**src/rtl/canny_frame_source.sv**
```systemverilog
// canny_frame_source
// ------------------
// Pixel-stream source for the canny edge-detection pipeline. It generates
// IMG_W x IMG_H frames of a selectable test pattern on a valid/ready stream,
// with start-of-frame and end-of-line sidebands. A run is NUM_FRAMES frames
// long, or endless when NUM_FRAMES is 0.
//
// Optional feature: define CANNY_SRC_HBLANK_EN to insert HBLANK idle cycles
// after every line except the final line of the run. Without the macro,
// lines are back-to-back and HBLANK is ignored.
//
// Ports:
//   clk        rising-edge clock
//   reset      asynchronous active-high reset, clears all state
//   start      begin a run (sampled only while idle)
//   mode       pattern: 0 ramp, 1 checker, 2 constant, 3 LFSR (latched on start)
//   const_val  value for the constant pattern (latched on start)
//   m_valid    beat available
//   m_ready    sink accepts beat
//   m_data     pixel value
//   m_sof      beat is pixel (0,0) of a frame
//   m_eol      beat is the last pixel of a line
//   busy       run in progress
//   done       one-cycle pulse at the end of a run
//   frame_cnt  frames completed in this run (wraps at 2^16)
module canny_frame_source #(
    parameter int PIX_W      = 8,
    parameter int IMG_W      = 64,
    parameter int IMG_H      = 64,
    parameter int NUM_FRAMES = 1,
    parameter int HBLANK     = 4
) (
    input  logic             clk,
    input  logic             reset,
    input  logic             start,
    input  logic [1:0]       mode,
    input  logic [PIX_W-1:0] const_val,
    output logic             m_valid,
    input  logic             m_ready,
    output logic [PIX_W-1:0] m_data,
    output logic             m_sof,
    output logic             m_eol,
    output logic             busy,
    output logic             done,
    output logic [15:0]      frame_cnt
);

    localparam int XW = (IMG_W > 1) ? $clog2(IMG_W) : 1;
    localparam int YW = (IMG_H > 1) ? $clog2(IMG_H) : 1;
    localparam logic [XW-1:0] X_LAST       = XW'(IMG_W - 1);
    localparam logic [YW-1:0] Y_LAST       = YW'(IMG_H - 1);
    localparam logic [15:0]   LFSR_SEED    = 16'hACE1;
    localparam logic [15:0]   FRAME_TARGET = 16'(NUM_FRAMES);
`ifdef CANNY_SRC_HBLANK_EN
    localparam int BW = (HBLANK > 1) ? $clog2(HBLANK) : 1;
`endif

    typedef enum logic [1:0] {IDLE, RUN, BLANK, DONE} state_t;

    state_t           state_q, state_d;
    logic [XW-1:0]    x_q, x_d;
    logic [YW-1:0]    y_q, y_d;
    logic [15:0]      frame_q, frame_d;
    logic [15:0]      lfsr_q, lfsr_d;
    logic [1:0]       mode_q, mode_d;
    logic [PIX_W-1:0] const_q, const_d;
`ifdef CANNY_SRC_HBLANK_EN
    logic [BW-1:0]    blank_q, blank_d;
`endif

    logic             m_valid_q, m_valid_d;
    logic [PIX_W-1:0] m_data_q, m_data_d;
    logic             m_sof_q, m_sof_d;
    logic             m_eol_q, m_eol_d;
    logic             busy_q, busy_d;
    logic             done_q, done_d;

    logic             accept;
    logic             run_end;
    logic             feedback;

    // Pixel value for coordinate (px,py). Coordinates are widened so that
    // bit 3 of the checker exists even for narrow images.
    function automatic logic [PIX_W-1:0] pattern(
        input logic [1:0]       pmode,
        input logic [PIX_W-1:0] pconst,
        input logic [XW-1:0]    px,
        input logic [YW-1:0]    py,
        input logic [15:0]      plfsr
    );
        logic [31:0] xe;
        logic [31:0] ye;
        logic [31:0] sum;
        xe  = 32'(px);
        ye  = 32'(py);
        sum = xe + ye;
        case (pmode)
            2'd0:    pattern = sum[PIX_W-1:0];
            2'd1:    pattern = (xe[3] ^ ye[3]) ? '1 : '0;
            2'd2:    pattern = pconst;
            default: pattern = plfsr[PIX_W-1:0];
        endcase
    endfunction

    // Next-state logic. The registered outputs are derived from the next
    // state and next coordinates so that every output comes straight from a
    // flop and a stalled beat keeps its data because x/y/lfsr do not move.
    always_comb begin
        state_d  = state_q;
        x_d      = x_q;
        y_d      = y_q;
        frame_d  = frame_q;
        lfsr_d   = lfsr_q;
        mode_d   = mode_q;
        const_d  = const_q;
`ifdef CANNY_SRC_HBLANK_EN
        blank_d  = blank_q;
`endif
        run_end  = 1'b0;
        accept   = m_valid_q && m_ready;
        // Fibonacci LFSR, taps 16,14,13,11 (bits 0,2,3,5 of a right shifter).
        feedback = lfsr_q[0] ^ lfsr_q[2] ^ lfsr_q[3] ^ lfsr_q[5];

        case (state_q)
            IDLE: begin
                if (start) begin
                    state_d = RUN;
                    mode_d  = mode;
                    const_d = const_val;
                    x_d     = '0;
                    y_d     = '0;
                    frame_d = '0;
                    lfsr_d  = LFSR_SEED;
                end
            end
            RUN: begin
                if (accept) begin
                    lfsr_d = {feedback, lfsr_q[15:1]};
                    if (x_q == X_LAST) begin
                        x_d = '0;
                        if (y_q == Y_LAST) begin
                            y_d     = '0;
                            frame_d = frame_q + 16'd1;
                            if ((NUM_FRAMES != 0) && (frame_d == FRAME_TARGET)) begin
                                run_end = 1'b1;
                            end
                        end else begin
                            y_d = y_q + 1'b1;
                        end
                        if (run_end) begin
                            state_d = DONE;
                        end
`ifdef CANNY_SRC_HBLANK_EN
                        else if (HBLANK > 0) begin
                            state_d = BLANK;
                            blank_d = BW'(HBLANK - 1);
                        end
`endif
                    end else begin
                        x_d = x_q + 1'b1;
                    end
                end
            end
            BLANK: begin
`ifdef CANNY_SRC_HBLANK_EN
                if (blank_q == '0) begin
                    state_d = RUN;
                end else begin
                    blank_d = blank_q - 1'b1;
                end
`else
                state_d = IDLE;
`endif
            end
            default: begin
                state_d = IDLE;
            end
        endcase

        m_valid_d = (state_d == RUN);
        busy_d    = (state_d == RUN) || (state_d == BLANK);
        done_d    = (state_d == DONE);
        m_data_d  = pattern(mode_d, const_d, x_d, y_d, lfsr_d);
        m_sof_d   = m_valid_d && (x_d == '0) && (y_d == '0);
        m_eol_d   = m_valid_d && (x_d == X_LAST);
    end

    always_ff @(posedge clk or posedge reset) begin
        if (reset) begin
            state_q   <= IDLE;
            x_q       <= '0;
            y_q       <= '0;
            frame_q   <= '0;
            lfsr_q    <= LFSR_SEED;
            mode_q    <= '0;
            const_q   <= '0;
`ifdef CANNY_SRC_HBLANK_EN
            blank_q   <= '0;
`endif
            m_valid_q <= 1'b0;
            m_data_q  <= '0;
            m_sof_q   <= 1'b0;
            m_eol_q   <= 1'b0;
            busy_q    <= 1'b0;
            done_q    <= 1'b0;
        end else begin
            state_q   <= state_d;
            x_q       <= x_d;
            y_q       <= y_d;
            frame_q   <= frame_d;
            lfsr_q    <= lfsr_d;
            mode_q    <= mode_d;
            const_q   <= const_d;
`ifdef CANNY_SRC_HBLANK_EN
            blank_q   <= blank_d;
`endif
            m_valid_q <= m_valid_d;
            m_data_q  <= m_data_d;
            m_sof_q   <= m_sof_d;
            m_eol_q   <= m_eol_d;
            busy_q    <= busy_d;
            done_q    <= done_d;
        end
    end

    assign m_valid   = m_valid_q;
    assign m_data    = m_data_q;
    assign m_sof     = m_sof_q;
    assign m_eol     = m_eol_q;
    assign busy      = busy_q;
    assign done      = done_q;
    assign frame_cnt = frame_q;

endmodule

```
**config.mk**
```make
export PLATFORM = asap7
export DESIGN_NAME = canny_frame_source
export DESIGN_NICKNAME = d
export VERILOG_FILES = /design/src/rtl/canny_frame_source.sv
export SDC_FILE = /design/constraint.sdc
export NUM_CORES = 1
export LEC_CHECK = 0
export ABC_AREA = 1
export BUFFER_PORTS_ARGS = -buffer_cell BUFx2_ASAP7_75t_R
export CORE_UTILIZATION = 45
export CORNER = BC
export CTS_BUF_LIST = BUFx4_ASAP7_75t_R BUFx8_ASAP7_75t_R
export DETAILED_ROUTE_END_ITERATION = 10
export GPL_ROUTABILITY_DRIVEN = 0
export GPL_TIMING_DRIVEN = 0
export PLACE_DENSITY = 0.65
export SLEW_MARGIN = 25
export SYNTH_ARGS = -nofsm -noshare
export SYNTH_HDL_FRONTEND = slang
export SYNTH_SLANG_ARGS = --single-unit
```
**constraint.sdc**
```tcl
# times in ps, capacitances in fF
create_clock -name clk -period 410 [get_ports clk]
set_clock_uncertainty 5 [all_clocks]
set_input_delay 61.5 -clock clk [delete_from_list [all_inputs] [get_ports clk]]
set_output_delay 61.5 -clock clk [all_outputs]
set_load 5 [all_outputs]
```
==> flow_metrics.tcl, run 1 <==
set metrics [dict create \
    wl_per_cell_um 1.74 \
    switching_share_pct 39.3 \
    dp.cells 632 \
    relSlewSlack_pct 79.8 \
    fin_crit_sh_pct 81.1 \
    whs_ps 19.7 \
    hold_violations 0 \
    hpwl_um 893 \
    power_frac_seq_pct 36.1 \
    p_leak_uw 0.0351 \
    cpPeakStageDelay_ps 66 \
    yosysUniqueCellTypes 39 \
    cp-end-kind "register" \
    ir_drop_mv 2.91 \
    routed-wl-m4_um 73 \
    fmax_mhz 3010 \
    slew_violations 0 \
    routed_via_density 6.32 \
    m2_length_um 458 \
    syn2layout_area_growth_pct 17.6 \
    portBuffers 42 \
    clock_path_buffers 2 \
    worstPathArrival_ps 371 \
    worst-path-max-fanout 10 \
    ant_nets 0 \
    yosysWarnings 1 \
    outcome "completed" \
    fillers 751 \
    drtPass1Iterations 2 \
    dieArea_um2 185 \
    reg2reg_slack_ps 77 \
    grt_start_max_net_pins 30 \
    antennaDiodeCount 0 \
    clk_latency_ps 47 \
    drc_errors 0 \
    grt_pass1_vias 3767 \
    rsz0062_at_grt "false" \
    grt_pass1_wl_mm 1.78 \
    cts_setup_buffers 0 \
    die_x_um 13.6 \
    fin_cells 648 \
    min_path_type "input port to asynchronous set/reset pin" \
    finalWirelength_mm 1.13 \
    tns_ps 0 \
    tritoncts "built" \
    wl_m3_um 561 \
    required_ps 448 \
    period_minus_slack_ps 333 \
    p_comb_share_pct 44.7 \
    startpoint_type "register" \
    syn_inst 438 \
    seq_area_frac_synth_pct 42.0 \
    via_count 4093 \
    drt-initial-drc-count 103 \
    synth.ff_latch_count 67 \
    h-tree-depth 3 \
    clkTransAtPathRegs_ps 17 \
    fp-row-count 42 \
    clockRootBuffer "BUFx4" \
    cts-hold-fix-buffers 0 \
    critical_path.cell_chain "AND3x1, BUFx2, BUFx3, NOR2x1, OA21x2, BUFx3, NAND2x1, INVx1, FAx1, FAx1, AND3x1, OR4x1" \
    powerDensity_nw_per_um2 12400 \
    clkSinkCount 67 \
    initial_core_util_pct 46.2 \
    slowest_stage "DFFASRHQNx1" \
    fin_nets 575 \
    synthesis.area_um2 60.5 \
    ioPinCount 43 \
    die-height_um 13.6 \
    internal_power_uw 536 \
    overflow 0 \
    tightest_slew_ps 64.7 \
    finalPower_uw 884 \
    post_cts_resized 0 \
    cts_buffers 9 \
    drive_gt1_share_pct 24.1 \
    fin_util_pct 54.3 \
    core_um2 131 \
    syn_area_per_cell_um2 0.138 \
    grt_usage_pct 7.83 \
    setup_violations 0 \
    p_clk_share_pct 19.1 \
    switching_power_uw 348 \
    cap_violations 0 \
    critPathKind "register to register" \
]
state kept, by name, summed over array words and instances (netlist names):
register   flops
frame_cnt     16
lfsr_q        16
const_q        8
m_data         8
x_q            6
y_q            6
mode_q         2
busy           1
done           1
m_eol          1
m_sof          1
state_q        1
metal layers:
| layer | GRT usage, % | vias to the layer above | part of all wire [%] |
|---|---|---|---|
| M4 | 2.59 | 42 | 6.5 |
| M1 | - | 1578 | - |
| M2 | 18.0 | 2325 | 41 |
| M7 | 0 | - | 0 |
| M3 | 15.4 | 148 | 50 |
| M5 | 2.34 | 0 | 2.9 |
| M6 | 0 | 0 | 0 |
cell type report:
type | instances | area, um^2 | share of cell area [%]
Tap cell | 84 | 2.45 | 3.44
Tie cell | 67 | 2.93 | 4.12
Buffer | 20 | 1.68 | 2.36
Sequential cell | 67 | 25.4 | 35.7
Multi-Input combinational cell | 269 | 29.7 | 41.8
Inverter | 81 | 3.67 | 5.16
Timing Repair Buffer | 44 | 3.70 | 5.20
Clock inverter | 5 | 0.321 | 0.451
Clock buffer | 11 | 1.27 | 1.78
worst max-delay path, delay by kind of cell, from the launching register on:
kind,cells,cell delay (ps)
and+or+nand+nor,5,90
DFF,1,66
AOI/OAI and AO/OA,1,18
adders and majority gates,2,73
buffers and inverters,4,74
stage by stage:
stage	setup slack [ps]	cell area, um^2
5_1_grt	66.2	71.2
3_3_place_gp	67.6	68.9
2_1_floorplan	104	63.4
6_report	77.5	71.2
3_5_place_dp	67.4	69.6
4_1_cts	79.4	71.2
cells in the final DEF, fill, tap and decap left out, drive strengths merged:
| master | netlist | final |
|---|---|---|
| OR5 | 1 | 1 |
| TIEHI | 1 | 67 |
| AND2 | 9 | 9 |
| DFFASRHQN | 67 | 67 |
| OR4 | 5 | 5 |
| NOR2 | 57 | 57 |
| MAJ | 1 | 1 |
| AO32 | 11 | 11 |
| AO22 | 12 | 12 |
| OAI22 | 3 | 3 |
| AO21 | 34 | 34 |
| NAND3 | 14 | 14 |
| XOR2 | 17 | 17 |
| OAI21 | 13 | 13 |
| AND4 | 1 | 1 |
| BUF | 20 | 75 |
| OA21 | 9 | 9 |
| OR2 | 1 | 1 |
| OR3 | 1 | 1 |
| XNOR2 | 2 | 2 |
| AND3 | 13 | 13 |
| AND5 | 2 | 2 |
| NOR3 | 11 | 11 |
| NAND2 | 40 | 40 |
| AOI211 | 2 | 2 |
| FA | 2 | 2 |
| INV | 81 | 86 |
| AOI21 | 7 | 7 |
| AOI22 | 1 | 1 |
worst paths after layout:
kind                         startpoint           end  cells after the start
max in group asynchronous         reset     lfsr_q[5]                      3
min reg2reg                frame_cnt[7]  frame_cnt[7]                      1
max reg2reg                        done     m_data[2]                     12
max                                done     m_data[2]                     12
min in group clk           const_val[2]    const_q[2]                      2
min                               reset    lfsr_q[12]                      2
power groups by stage:
stage | logic, uW | clock network (uW) | registers (uW)
2_1_floorplan | 342 | 0 | 323
3_3_place_gp | 392 | 0 | 326
3_5_place_dp | 395 | 0 | 326
4_1_cts | 397 | 171 | 320
5_1_grt | 414 | 180 | 323
6_report | 395 | 169 | 319
Yosys cell counts:
cell type | number | area, um^2
XOR2x2 | 16 | 2.57
NAND3x2 | 1 | 0.292
BUFx3 | 5 | 0.437
OR4x2 | 1 | 0.117
AO22x1 | 12 | 1.57
TIEHIx1 | 1 | 0.0437
OR4x1 | 4 | 0.408
OR2x2 | 1 | 0.0875
OR5x1 | 1 | 0.117
NOR2x1 | 52 | 4.55
NAND2x2 | 2 | 0.292
AND3x1 | 13 | 1.14
AND2x2 | 9 | 0.787
AOI22x1 | 1 | 0.146
BUFx2 | 13 | 0.948
OAI22x1 | 3 | 0.437
AO21x2 | 1 | 0.102
AOI211x1 | 2 | 0.350
INVx2 | 6 | 0.350
XOR2x1 | 1 | 0.175
OR3x1 | 1 | 0.0875
OA21x2 | 9 | 0.919
NAND2x1 | 38 | 3.32
XNOR2x2 | 2 | 0.321
FAx1 | 2 | 0.408
AO21x1 | 33 | 2.89
MAJx2 | 1 | 0.131
INVx1 | 74 | 3.24
NAND3x1 | 13 | 2.08
AND5x1 | 2 | 0.233
NOR2x2 | 5 | 0.729
NOR3x1 | 11 | 1.76
BUFx6f | 2 | 0.292
INVx3 | 1 | 0.0729
AO32x1 | 11 | 1.28
AOI21x1 | 7 | 0.816
OAI21x1 | 13 | 1.52
AND4x1 | 1 | 0.102
DFFASRHQNx1 | 67 | 25.4
logic make-up (layout without fill, tap and decap cells):
family                     after synthesis  after routing  share of synthesized area, %
AOI/OAI and AO/OA                       92             92                          16.6
xor gates and xnor gates                19             19                          5.06
adders and majority gates                3              3                         0.891
buffers and inverters                  101            161                          8.82
DFF                                     67             67                          42.0
other                                    1             67                        0.0723
and+or+nand+nor                        155            155                          26.6
Power figures use the tool's default switching activity.
==> run 2, diff against run 1 <==
Settings changed: PLACE_DENSITY 0.65 to 0.67.
Clock period 410 ps to 300 ps, I/O delays scaled along.
==> flow_metrics.tcl, run 2 (same netlist as run 1, synthesis figures left out) <==
set metrics [dict create \
    period_minus_slack_ps 289 \
    setup_violations 0 \
    drive_gt1_share_pct 28.9 \
    syn2layout_area_growth_pct 22.3 \
    reg2reg_slack_ps 11 \
    portBuffers 42 \
    clk_latency_ps 46 \
    cts-hold-fix-buffers 0 \
    worst-path-max-fanout 5 \
    dp_slack_ps -25.6 \
    layout.cells.most_common_list "INVx1, DFFASRHQNx1, TIEHIx1, BUFx2, NOR2x1" \
    ioPinCount 43 \
    rsz0062_at_grt "false" \
    clkTransAtPathRegs_ps 15 \
    hold_violations 0 \
    grt_pass1_vias 3856 \
    fmax_mhz 3450 \
    cp-end-kind "register" \
    core_um2 131 \
    wl_per_cell_um 1.74 \
    initial_core_util_pct 46.2 \
    powerDensity_nw_per_um2 16600 \
    via_count 4242 \
    fin_nets 600 \
    clock_path_buffers 2 \
    cap_violations 0 \
    h-tree-depth 3 \
    dieArea_um2 185 \
    cts_buffers 9 \
    die-height_um 13.6 \
    relSlewSlack_pct 72.5 \
    required_ps 327 \
    die_x_um 13.6 \
    drc_errors 0 \
    m2_usage_pct 18.6 \
    hpwl_um 904 \
    tightest_slew_ps 87.9 \
    finalWirelength_mm 1.17 \
    fin_crit_sh_pct 96.5 \
    slew_violations 0 \
    grt_start_max_net_pins 25 \
    antennaDiodeCount 0 \
    startpoint_type "register" \
    m3_usage_pct 16.6 \
    fp-row-count 42 \
    min_path_type "input port to asynchronous set/reset pin" \
    tritoncts "built" \
    grt_pass1_wl_mm 1.87 \
    routed_via_density 6.31 \
    ir_drop_mv 3.97 \
    outcome "completed" \
    clockRootBuffer "BUFx4" \
    drtPass1Iterations 3 \
    p_leak_uw 0.0385 \
    grt_usage_pct 8.18 \
    grt.busiest_layer "M2" \
    drt-initial-drc-count 51 \
    clkSinkCount 67 \
    ant_nets 0 \
    overflow 0 \
    grt_use_m4_pct 1.91 \
    postLayoutSetupSlackWorst_ps 10.5 \
    critPathKind "register to register" \
    whs_ps 7.07 \
    worstPathArrival_ps 316 \
    layout_commonest_cell "INVx1" \
]
[run 2: changes by cell type in the layout (fill, tap and decap cells not counted), sizes merged]
cell and change:
BUF +26, INV -2
[run 2: cell type report]
cell class,instances,area [um^2]
fill,710,57.0
multi-input combinational,269,30.2
sequential,67,25.4
timing repair buffer,71,6.21
inverter,81,3.70
tie,67,2.93
tap,84,2.45
buffer,18,1.65
clock buffer,12,1.30
clock inverter,3,0.175
[run 2: worst max-delay path, stage by stage (launching register included)]
cell,delay [ps]
DFFASRHQNx1,43
BUFx6f,17
NOR2x2,10
NAND2x2,10
BUFx3,17
NOR2x2,13
AND3x1,29
OR2x2,22
FAx1,27
MAJx2,31
AOI21x1,13
XNOR2x2,28
OAI21x1,9
[run 2: path summary, 6_finish.rpt]
path	from	end	cells past startpoint
worst max-delay path	x_q[0]	m_data[4]	12
worst min-delay path	reset	lfsr_q[12]	2
worst max register to register	x_q[0]	m_data[4]	12
worst min register to register	frame_cnt[7]	frame_cnt[7]	1
max in group asynchronous	reset	y_q[4]	4
min in group clk	const_val[5]	const_q[5]	2
[run 2: stage by stage]
stage               total power (uW)  cells  utilization [%]  TNS, ps  area, um^2
finish                          1230    672             56.5        0        74.0
global route                    1280    672             56.5        0        74.0
CTS                             1220    661             55.5        0        72.8
detailed placement               986    632             53.2    -72.4        69.7
global placement                 980    630             52.7    -65.9        69.1
floorplan                        910    504                -        0        63.5
[run 2: report_power, final]
group / internal (uW) / switching [uW] / leakage (uW)
clock: 105 / 114 / 0.00109
combinational: 261 / 317 / 0.0301
sequential: 390 / 44.4 / 0.00728
total: 755 / 476 / 0.0385
[run 2: per-layer routing]
layer / wire length, um / up-vias
M2: 449 / 2381
M4: 84 / 43
M6: 0 / 0
M1: - / 1626
M3: 597 / 192
M7: 0 / -
M5: 37 / 0
[run 2: repair_timing]
action / in CTS / in global routing
setup buffers: 14 / 13
cloned: 0 / 0
pin swaps: 7 / 13
setup endpoints to repair: 4 / 3
gates resized for setup: 7 / 6
==> run 3, diff against run 2 <==
--- a/config.mk
+++ b/config.mk
@@ -8,3 +8,2 @@
 export ABC_AREA = 1
-export BUFFER_PORTS_ARGS = -buffer_cell BUFx2_ASAP7_75t_R
 export CORE_UTILIZATION = 45
@@ -13,5 +12,5 @@
 export DETAILED_ROUTE_END_ITERATION = 10
+export DONT_BUFFER_PORTS = 1
 export GPL_ROUTABILITY_DRIVEN = 0
 export GPL_TIMING_DRIVEN = 0
-export PLACE_DENSITY = 0.67
 export SLEW_MARGIN = 25
==> constraint.sdc (replaced) <==
# times in ps, capacitances in fF
create_clock -name clk -period 300 [get_ports clk]
set_clock_uncertainty 5 [all_clocks]
set_input_delay 60 -clock clk [delete_from_list [all_inputs] [get_ports clk]]
set_output_delay 60 -clock clk [all_outputs]
set_load 5 [all_outputs]
==> flow_metrics.tcl, run 3 (same netlist as run 1, synthesis figures left out) <==
set metrics [dict create \
    outcome "completed" \
    die-height_um 13.6 \
    cap_violations 0 \
    critPathKind "register to register" \
    layout_commonest_cell "INVx1" \
    min_path_type "input port to asynchronous set/reset pin" \
    setup_violations 0 \
    wl_per_cell_um 1.89 \
    drtPass1Iterations 3 \
    via_count 4055 \
    syn2layout_area_growth_pct 17.0 \
    reg2reg_slack_ps 11 \
    m2_usage_pct 18.9 \
    power_frac_seq_pct 35.7 \
    internal_power_uw 722 \
    layout.cells.most_common_list "INVx1, DFFASRHQNx1, TIEHIx1, NOR2x1" \
    drt-initial-drc-count 51 \
    initial_core_util_pct 46.2 \
    dieArea_um2 185 \
    routed_via_density 6.45 \
    p_clk_share_pct 19.3 \
    required_ps 338 \
    grt_pass1_vias 3808 \
    cp-end-kind "register" \
    p_comb_share_pct 45.0 \
    core_um2 131 \
    grt_use_m4_pct 2.22 \
    ioPinCount 43 \
    ant_nets 0 \
    drc_errors 0 \
    clk_latency_ps 48 \
    slew_violations 0 \
    cts_buffers 9 \
    tritoncts "built" \
    grt_start_max_net_pins 26 \
    fmax_mhz 3460 \
    tightest_slew_ps 75.5 \
    clkSinkCount 67 \
    clock_path_buffers 2 \
    fin_nets 556 \
    period_minus_slack_ps 289 \
    switching_power_uw 490 \
    finalWirelength_mm 1.19 \
    overflow 0 \
    antennaDiodeCount 0 \
    hpwl_um 899 \
    dp_slack_ps -32.6 \
    grt_pass1_wl_mm 1.89 \
    ir_drop_mv 3.64 \
    clkTransAtPathRegs_ps 18 \
    m3_usage_pct 16.2 \
    fin_crit_sh_pct 96.4 \
    portBuffers 0 \
    h-tree-depth 3 \
    postLayoutSetupSlackWorst_ps 10.8 \
    drive_gt1_share_pct 23.3 \
    clockRootBuffer "BUFx4" \
    switching_share_pct 40.4 \
    relSlewSlack_pct 76.4 \
    worst-path-max-fanout 5 \
    fp-row-count 42 \
    grt.busiest_layer "M2" \
    die_x_um 13.6 \
    powerDensity_nw_per_um2 17100 \
    finalPower_uw 1210 \
    grt_usage_pct 8.28 \
    startpoint_type "register" \
    p_leak_uw 0.0362 \
    hold_violations 0 \
    worstPathArrival_ps 327 \
]
## run 3: path summary, 6_finish.rpt
check | start | end | cells past startpoint
setup / recovery | done | m_data[2] | 11
setup reg to reg | done | m_data[2] | 11
hold reg to reg | frame_cnt[7] | frame_cnt[7] | 1
hold / removal | reset | frame_cnt[3] | 1
max in group asynchronous | reset | lfsr_q[0] | 2
min in group clk | const_val[5] | const_q[5] | 1
## run 3: through the flow
stage                     utilization [%]  setup TNS, ps  cells  hold WS [ps]  cell area, um^2
final                                54.0              0    629          8.05             70.8
after global routing                 54.0         -0.258    629          4.81             70.8
after CTS                            53.5              0    623          6.55             70.1
after detailed placement             50.9           -110    590          33.4             66.6
after global placement               50.4           -100    588          32.7             66.0
after floorplan                         -              0    504          31.3             63.5
## run 3: repair_timing
item,in CTS,in global routing
hold buffers,0,0
setup buffers,18,8
resized for setup,9,4
pin swaps,11,10
endpoints found under the setup margin,5,2
## run 3: area by class of cell
type | instances | area [um^2]
fill | 703 | 60.2
multi-input combinational | 269 | 30.2
sequential | 67 | 25.4
inverter | 81 | 3.70
timing repair buffer | 28 | 2.97
tie | 67 | 2.93
tap | 84 | 2.45
buffer | 17 | 1.57
clock buffer | 10 | 1.09
clock inverter | 6 | 0.481
## run 3: layer usage
layer	wire length [um]	up-vias	share of wire (%)
M4	79	49	6.7
M5	54	0	4.5
M3	572	167	48
M1	-	1539	-
M7	0	-	0
M2	481	2300	41
M6	0	0	0
## run 3: critical path: stages (launching register included)
cell	delay, ps
DFFASRHQNx1	44
BUFx6f	18
INVx4	10
NOR2x2	13
NAND2x2	16
NOR2x2	16
AND3x2	20
OR2x2	21
FAx1	32
FAx1	40
AND3x1	17
OR4x1	26
## run 3: power by group through the flow
stage	Sequential [uW]	Combinational (uW)	Clock, uW
2_1_floorplan	442	468	0
3_3_place_gp	445	511	0
3_5_place_dp	445	516	0
4_1_cts	433	543	237
5_1_grt	437	570	247
6_report	433	545	234
